==> config.mk <==
export PLATFORM = ihp-sg13g2
export DESIGN_NAME = snes_ctrl_tx
export DESIGN_NICKNAME = d
export VERILOG_FILES = /design/src/rtl/snes_ctrl_pkg.sv /design/src/rtl/snes_pin_filter.sv /design/src/rtl/snes_ctrl_tx.sv
export SDC_FILE = /design/constraint.sdc
export NUM_CORES = 1
export LEC_CHECK = 0
export BUFFER_PORTS_ARGS = -buffer_cell sg13g2_buf_2
export CAP_MARGIN = 20
export CORE_MARGIN = 20
export CORE_UTILIZATION = 40
export DETAILED_ROUTE_END_ITERATION = 10
export PLACE_DENSITY = 0.64
export SETUP_SLACK_MARGIN = 0.3
export SLEW_MARGIN = 0
export SYNTH_ARGS = -nofsm -noshare
export SYNTH_HDL_FRONTEND = slang
export SYNTH_SLANG_ARGS = --single-unit
==> constraint.sdc <==
create_clock -name CLK_i -period 1.46 [get_ports CLK_i]
set_input_delay 0.219 -clock CLK_i [delete_from_list [all_inputs] [get_ports CLK_i]]
set_output_delay 0.219 -clock CLK_i [all_outputs]
set_load 0.02 [all_outputs]
==> src/rtl/snes_ctrl_pkg.sv <==
// Shared constants and types for the SNES controller-port transmitter.
// Button indices follow the order the console shifts them in.
`timescale 1ns/1ps
package snes_ctrl_pkg;

  localparam int NBITS = 16;
  localparam int IDX_W = 5;

  localparam int BTN_B     = 0;
  localparam int BTN_Y     = 1;
  localparam int BTN_SEL   = 2;
  localparam int BTN_START = 3;
  localparam int BTN_UP    = 4;
  localparam int BTN_DOWN  = 5;
  localparam int BTN_LEFT  = 6;
  localparam int BTN_RIGHT = 7;
  localparam int BTN_A     = 8;
  localparam int BTN_X     = 9;
  localparam int BTN_L     = 10;
  localparam int BTN_R     = 11;

  typedef enum logic [1:0] {
    IDLE  = 2'd0,
    LATCH = 2'd1,
    SHIFT = 2'd2,
    DONE  = 2'd3
  } state_t;

endpackage

==> src/rtl/snes_pin_filter.sv <==
// Synchronizer plus stability filter for one async console pin.
// level only follows the synced pin after GLITCH_CYC stable cycles; edge_stb pulses on that change.
`timescale 1ns/1ps
module snes_pin_filter #(
  parameter int   SYNC_STAGES = 2,
  parameter int   GLITCH_CYC  = 4,
  parameter logic IDLE_LVL    = 1'b0
) (
  input  logic mclock,
  input  logic rst,
  input  logic pin,
  output logic level,
  output logic edge_stb
);

  localparam int CW = $clog2(GLITCH_CYC + 1);
  localparam logic [CW-1:0] TC_LOAD = CW'(GLITCH_CYC - 1);

  logic [SYNC_STAGES-1:0] sync_q;
  logic [CW-1:0]          stab_cnt_q;
  logic                   sync_lvl;

  assign sync_lvl = sync_q[SYNC_STAGES-1];

  // Down-counter runs only while the synced level disagrees with the accepted one;
  // reaching terminal count with the disagreement still present accepts the edge.
  always_ff @(posedge mclock or posedge rst) begin
    if (rst) begin
      sync_q     <= {SYNC_STAGES{IDLE_LVL}};
      stab_cnt_q <= TC_LOAD;
      level      <= IDLE_LVL;
      edge_stb   <= 1'b0;
    end else begin
      sync_q   <= {sync_q[SYNC_STAGES-2:0], pin};
      edge_stb <= 1'b0;
      if (sync_lvl == level) begin
        stab_cnt_q <= TC_LOAD;
      end else if (stab_cnt_q == '0) begin
        level      <= sync_lvl;
        edge_stb   <= 1'b1;
        stab_cnt_q <= TC_LOAD;
      end else begin
        stab_cnt_q <= stab_cnt_q - 1'b1;
      end
    end
  end

endmodule

==> src/rtl/snes_ctrl_tx.sv <==
// Controller-port responder: shifts the real pad (masked) or an injected button word
// back to the console, paced by the console's latch and serial clock pins.
//
//   state | meaning
//   IDLE  | no frame since reset; pass-through mirrors the raw pad
//   LATCH | latch high; word and mask track their inputs live
//   SHIFT | latch released; each accepted clock rise advances bit_idx
//   DONE  | all NBITS bits shifted; waits for the next latch rise
`timescale 1ns/1ps
module snes_ctrl_tx
  import snes_ctrl_pkg::*;
#(
  parameter int SYNC_STAGES = 2,
  parameter int GLITCH_CYC  = 4
) (
  input  logic             CLK_i,
  input  logic             RST_i,
  input  logic             CTRL_LATCH_i,
  input  logic             CTRL_CLK_i,
  input  logic             CTRL_SDATA_i,
  input  logic             inject_en_i,
  input  logic [NBITS-1:0] inject_data_i,
  input  logic [NBITS-1:0] mask_i,
  output logic             CTRL_SDATA_o,
  output logic             busy_o,
  output logic             frame_done_o,
  output logic [4:0]       bit_idx_o
);

  localparam int SEL_W = $clog2(NBITS);
  localparam logic [IDX_W-1:0] IDX_END  = IDX_W'(NBITS);
  localparam logic [IDX_W-1:0] IDX_LAST = IDX_W'(NBITS - 1);

  logic latch_lvl, latch_edge, clk_lvl, clk_edge;
  logic latch_rise, latch_fall, clk_rise;

  state_t             state_q, state_d;
  logic [IDX_W-1:0]   idx_q, idx_d;
  logic               mode_q, mode_d;
  logic [NBITS-1:0]   word_q, word_d;
  logic [NBITS-1:0]   mask_q, mask_d;
  logic               sdata_q, sdata_d;
  logic               busy_q, busy_d;
  logic               done_q, done_d;
  logic [SEL_W-1:0]   sel;
  logic               in_range;

  snes_pin_filter #(
    .SYNC_STAGES (SYNC_STAGES),
    .GLITCH_CYC  (GLITCH_CYC),
    .IDLE_LVL    (1'b0)
  ) u_latch_filt (
    .mclock   (CLK_i),
    .rst      (RST_i),
    .pin      (CTRL_LATCH_i),
    .level    (latch_lvl),
    .edge_stb (latch_edge)
  );

  // Console clock idles high between frames.
  snes_pin_filter #(
    .SYNC_STAGES (SYNC_STAGES),
    .GLITCH_CYC  (GLITCH_CYC),
    .IDLE_LVL    (1'b1)
  ) u_clk_filt (
    .mclock   (CLK_i),
    .rst      (RST_i),
    .pin      (CTRL_CLK_i),
    .level    (clk_lvl),
    .edge_stb (clk_edge)
  );

  assign latch_rise = latch_edge & latch_lvl;
  assign latch_fall = latch_edge & ~latch_lvl;
  assign clk_rise   = clk_edge & clk_lvl;

  always_comb begin
    state_d = state_q;
    idx_d   = idx_q;
    mode_d  = mode_q;
    word_d  = word_q;
    mask_d  = mask_q;
    done_d  = 1'b0;

    // A latch rise restarts the frame from any state and swallows a coincident clock rise.
    if (latch_rise) begin
      state_d = LATCH;
      idx_d   = '0;
      mode_d  = inject_en_i;
      word_d  = inject_data_i;
      mask_d  = mask_i;
    end else begin
      case (state_q)
        LATCH: begin
          word_d = inject_data_i;
          mask_d = mask_i;
          if (latch_fall) state_d = SHIFT;
        end
        SHIFT: begin
          if (clk_rise) begin
            idx_d = idx_q + 1'b1;
            if (idx_q == IDX_LAST) begin
              state_d = DONE;
              done_d  = 1'b1;
            end
          end
        end
        default: ;
      endcase
    end

    in_range = (idx_d < IDX_END);
    sel      = idx_d[SEL_W-1:0];

    // Past the last button the wire reads logical 1 (low) when injecting.
    if (state_d == IDLE) begin
      sdata_d = mode_d ? 1'b1 : CTRL_SDATA_i;
    end else if (mode_d) begin
      sdata_d = in_range ? ~word_d[sel] : 1'b0;
    end else begin
      sdata_d = in_range ? (CTRL_SDATA_i | mask_d[sel]) : CTRL_SDATA_i;
    end

    busy_d = (state_d == LATCH) || (state_d == SHIFT);
  end

  always_ff @(posedge CLK_i or posedge RST_i) begin
    if (RST_i) begin
      state_q <= IDLE;
      idx_q   <= '0;
      mode_q  <= 1'b0;
      word_q  <= '0;
      mask_q  <= '0;
      sdata_q <= 1'b1;
      busy_q  <= 1'b0;
      done_q  <= 1'b0;
    end else begin
      state_q <= state_d;
      idx_q   <= idx_d;
      mode_q  <= mode_d;
      word_q  <= word_d;
      mask_q  <= mask_d;
      sdata_q <= sdata_d;
      busy_q  <= busy_d;
      done_q  <= done_d;
    end
  end

  assign CTRL_SDATA_o = sdata_q;
  assign busy_o       = busy_q;
  assign frame_done_o = done_q;
  assign bit_idx_o    = idx_q;

endmodule
==> run metrics <==
Worst R2R Path Depth=9; io pins=46; Placer Congestion=just over 0.5; post-synthesis sequential area ratio=56.3%; Synth Warn #=1; Yosys cell types=29; routed length on Metal3=between 4 and 5 mm; vias per cell=between 5 and 6; CP dominant cell by count=mux4_1; Largest stage delay, worst path=0.21 ns; Synth area leaders=dfrbpq_1 56%, mux4_1 10%, mux2_1 7.7%; most frequent cell after synthesis=dfrbpq_1; max-fanout violation count=1; final worst slack=-0.0149 ns; crit-path max FO=8; Final Hold Viols=0; Layout area overhead=25.6%; Die Span Y=~150 um; TritonCTS clock tree=done; first-pass GRT wire length=roughly 13 mm; wire length on Metal4=122 um; Syn Inst Count=239; Design Area, Final=6230 um^2; # fillers=roughly 660; Critical path destination=CTRL_SDATA_o; top post-synthesis cells by count=57 x dfrbpq_1, 39 x inv_1, 23 x nand2_1; antenna viol nets, final=0; placed wire-length estimate=around 6.4 mm; vias in the first global route=2119; Placed Area=between 5000 and 6000 um^2; Worst EP arrival=1.69 ns; crit path from=state_q[1]; final WL=8.46 mm; static leakage=0.385 uW; gr usage total=5.23%; Worst Path Required=1.68 ns; post-synth net total=277; Post-CTS Setup Inserts=0; HP Class=in2reg; flops & latches, synth=57; crit path cell chain=nor2b_2 -> nand3_1 -> a21o_1 -> buf_4 -> inv_16 -> mux4_1 -> mux4_1 -> a221oi_1 -> or4_1; Syn Std Cell Area=4960 um^2; Synth area leader=dfrbpq_1; ANT cells=0; clk buf depth=2; root buffer cell=buf_4; Detailed Routing Iterations Pass 1=4; Die ar.=22900 um^2; fin crit share=101%; # rows=28; Worst-Skew Late Latency=~0.34 ns; DRC Markers=0; Achievable Freq=0.678 GHz; routed len/inst=about 24 um; endpoints failing setup=1; Syn Area/Cell=between 20 and 25 um^2; FF-to-FF End=CTRL_SDATA_o; Initial Util=42.3%; initial antenna violation count=0; Synth top area share=56.3%; pre-CTS setup slack=-0.0302 ns; critical path class=reg2reg; power per cell area=around 990 nW/um^2; Sink Count=57; initial drt markers=57; Slew Viols, Final=0; status=finished with violations; Metal2 wire length=4.29 mm; unrepaired setup endpoints after global routing=yes; Taps Inserted=0; Top FF cell, synth=dfrbpq_1; core area=11700 um^2; Worst setup SP type=flop; H-tree lvl count=4; vias=1911; grt total ovfl=0; largest net degree at the start of global routing=17; failing checks=fanout limit, setup timing; share of cells above drive strength 1=24.6%; slew margin rel.=approximately 91%; Reg clk slew, reported paths=0.03 ns; Slew @ Worst Pin=0.220 ns; reg-to-reg slack, setup=-0.01 ns; Port Buffer Count=45; min cycle time layout=1.47 ns; Final #Nets=375; reg2reg start=state_q[1]; CP Capture Type=flop; number of buffers created by CTS=17; VDD IR max=0.00813 V; die width=between 150 and 200 um; slowest CP cell=mux4_1; number of max-cap violations=0; Setup Skew=between 0.005 and 0.006 ns
[worst min-delay path by stage]
stage | startpoint | end | slack (ns) | cells past startpoint
floorplan | u_clk_filt.sync_q[0] | u_clk_filt.sync_q[1] | 0.18 | 0
global placement | u_latch_filt.sync_q[0] | u_latch_filt.sync_q[1] | 0.19 | 0
detailed placement | u_latch_filt.sync_q[0] | u_latch_filt.sync_q[1] | 0.19 | 0
CTS | inject_data_i[8] | word_q[8] | 0.05 | 3
global route | inject_data_i[5] | word_q[5] | 0.04 | 3
finish | inject_data_i[14] | word_q[14] | 0.05 | 3
[layout make-up]
type,count,area (um^2),area share (%)
multi-input cells,133,1790,28.8
inverters,40,249,3.99
clock inverters,7,38.1,0.612
flip-flops and latches,57,2800,44.9
repair buffers,88,900,14.4
clock buffers,25,450,7.22
[layout by cell type, fill, tap and decap left out, drive strengths merged, types with 3 or more instances in the layout]
master and n:
dfrbpq 57, a221oi 3, nand2 23, nor3 3
or2 3, inv 47, mux2 21, nor2 19
nor2b 4, o21ai 21, buf 111, mux4 13
nand2b 3, nand3 3, xnor2 5
[what timing repair did]
item,in CTS,in global routing
endpoints found under the hold margin,2,0
pin swaps,0,1
hold buffers,2,0
endpoints found under the setup margin,5,8
gates resized for setup,3,5
[sequential cells by signal, indices dropped and copies added, names as in the netlist]
name                     flops
frame_done_o                 1
u_latch_filt.stab_cnt_q      3
CTRL_SDATA_o                 1
u_clk_filt.edge_stb          1
bit_idx_o                    5
u_latch_filt.level           1
mode_q                       1
state_q                      2
u_latch_filt.edge_stb        1
u_clk_filt.sync_q            2
mask_q                      16
busy_o                       1
u_clk_filt.level             1
u_latch_filt.sync_q          2
word_q                      16
u_clk_filt.stab_cnt_q        3
[metal layers]
| layer | vias up | global-route usage [%] | share of wire [%] |
|---|---|---|---|
| Metal1 | 1066 | - | - |
| Metal2 | 829 | 12.4 | 51 |
| Metal3 | 16 | 8.88 | 48 |
| Metal4 | 0 | 0 | 1.4 |
| Metal5 | - | 0 | 0 |
[per-stage QoR]
step	total power, uW	utilization [%]	std cells	hold WS, ns	TNS, ns
after floorplan	4240	-	239	0.184	0
after global placement	4710	48.4	316	0.188	-0.00565
after detailed placement	4740	48.4	316	0.188	-0.0302
after CTS	6160	52.9	350	0.0462	-0.00462
after global routing	6410	53.1	350	0.0360	-0.0907
final	6150	53.1	350	0.0516	-0.0149
[power by group]
part,switching (uW),total (uW),internal (uW)
Combinational,708,1700,997
Sequential,123,3060,2940
Clock,483,1380,900
Total,1310,6150,4830
[kinds of logic after synthesis]
family | count (synthesis) | synth area share, %
buf+inv | 49 | 7.53
flops | 57 | 56.3
xor+xnor | 7 | 2.05
mux | 34 | 17.7
simple gates | 65 | 11.0
compound gates | 27 | 5.41
[critical path, delay by kind of cell, from the launching register on]
family	cells	cell delay (ns)
muxes	2	0.40
DFF	1	0.19
AOI/OAI and AO/OA	2	0.31
buffers and inverters	2	0.15
and+or+nand+nor	3	0.32
(Power assumes the default switching activity.)
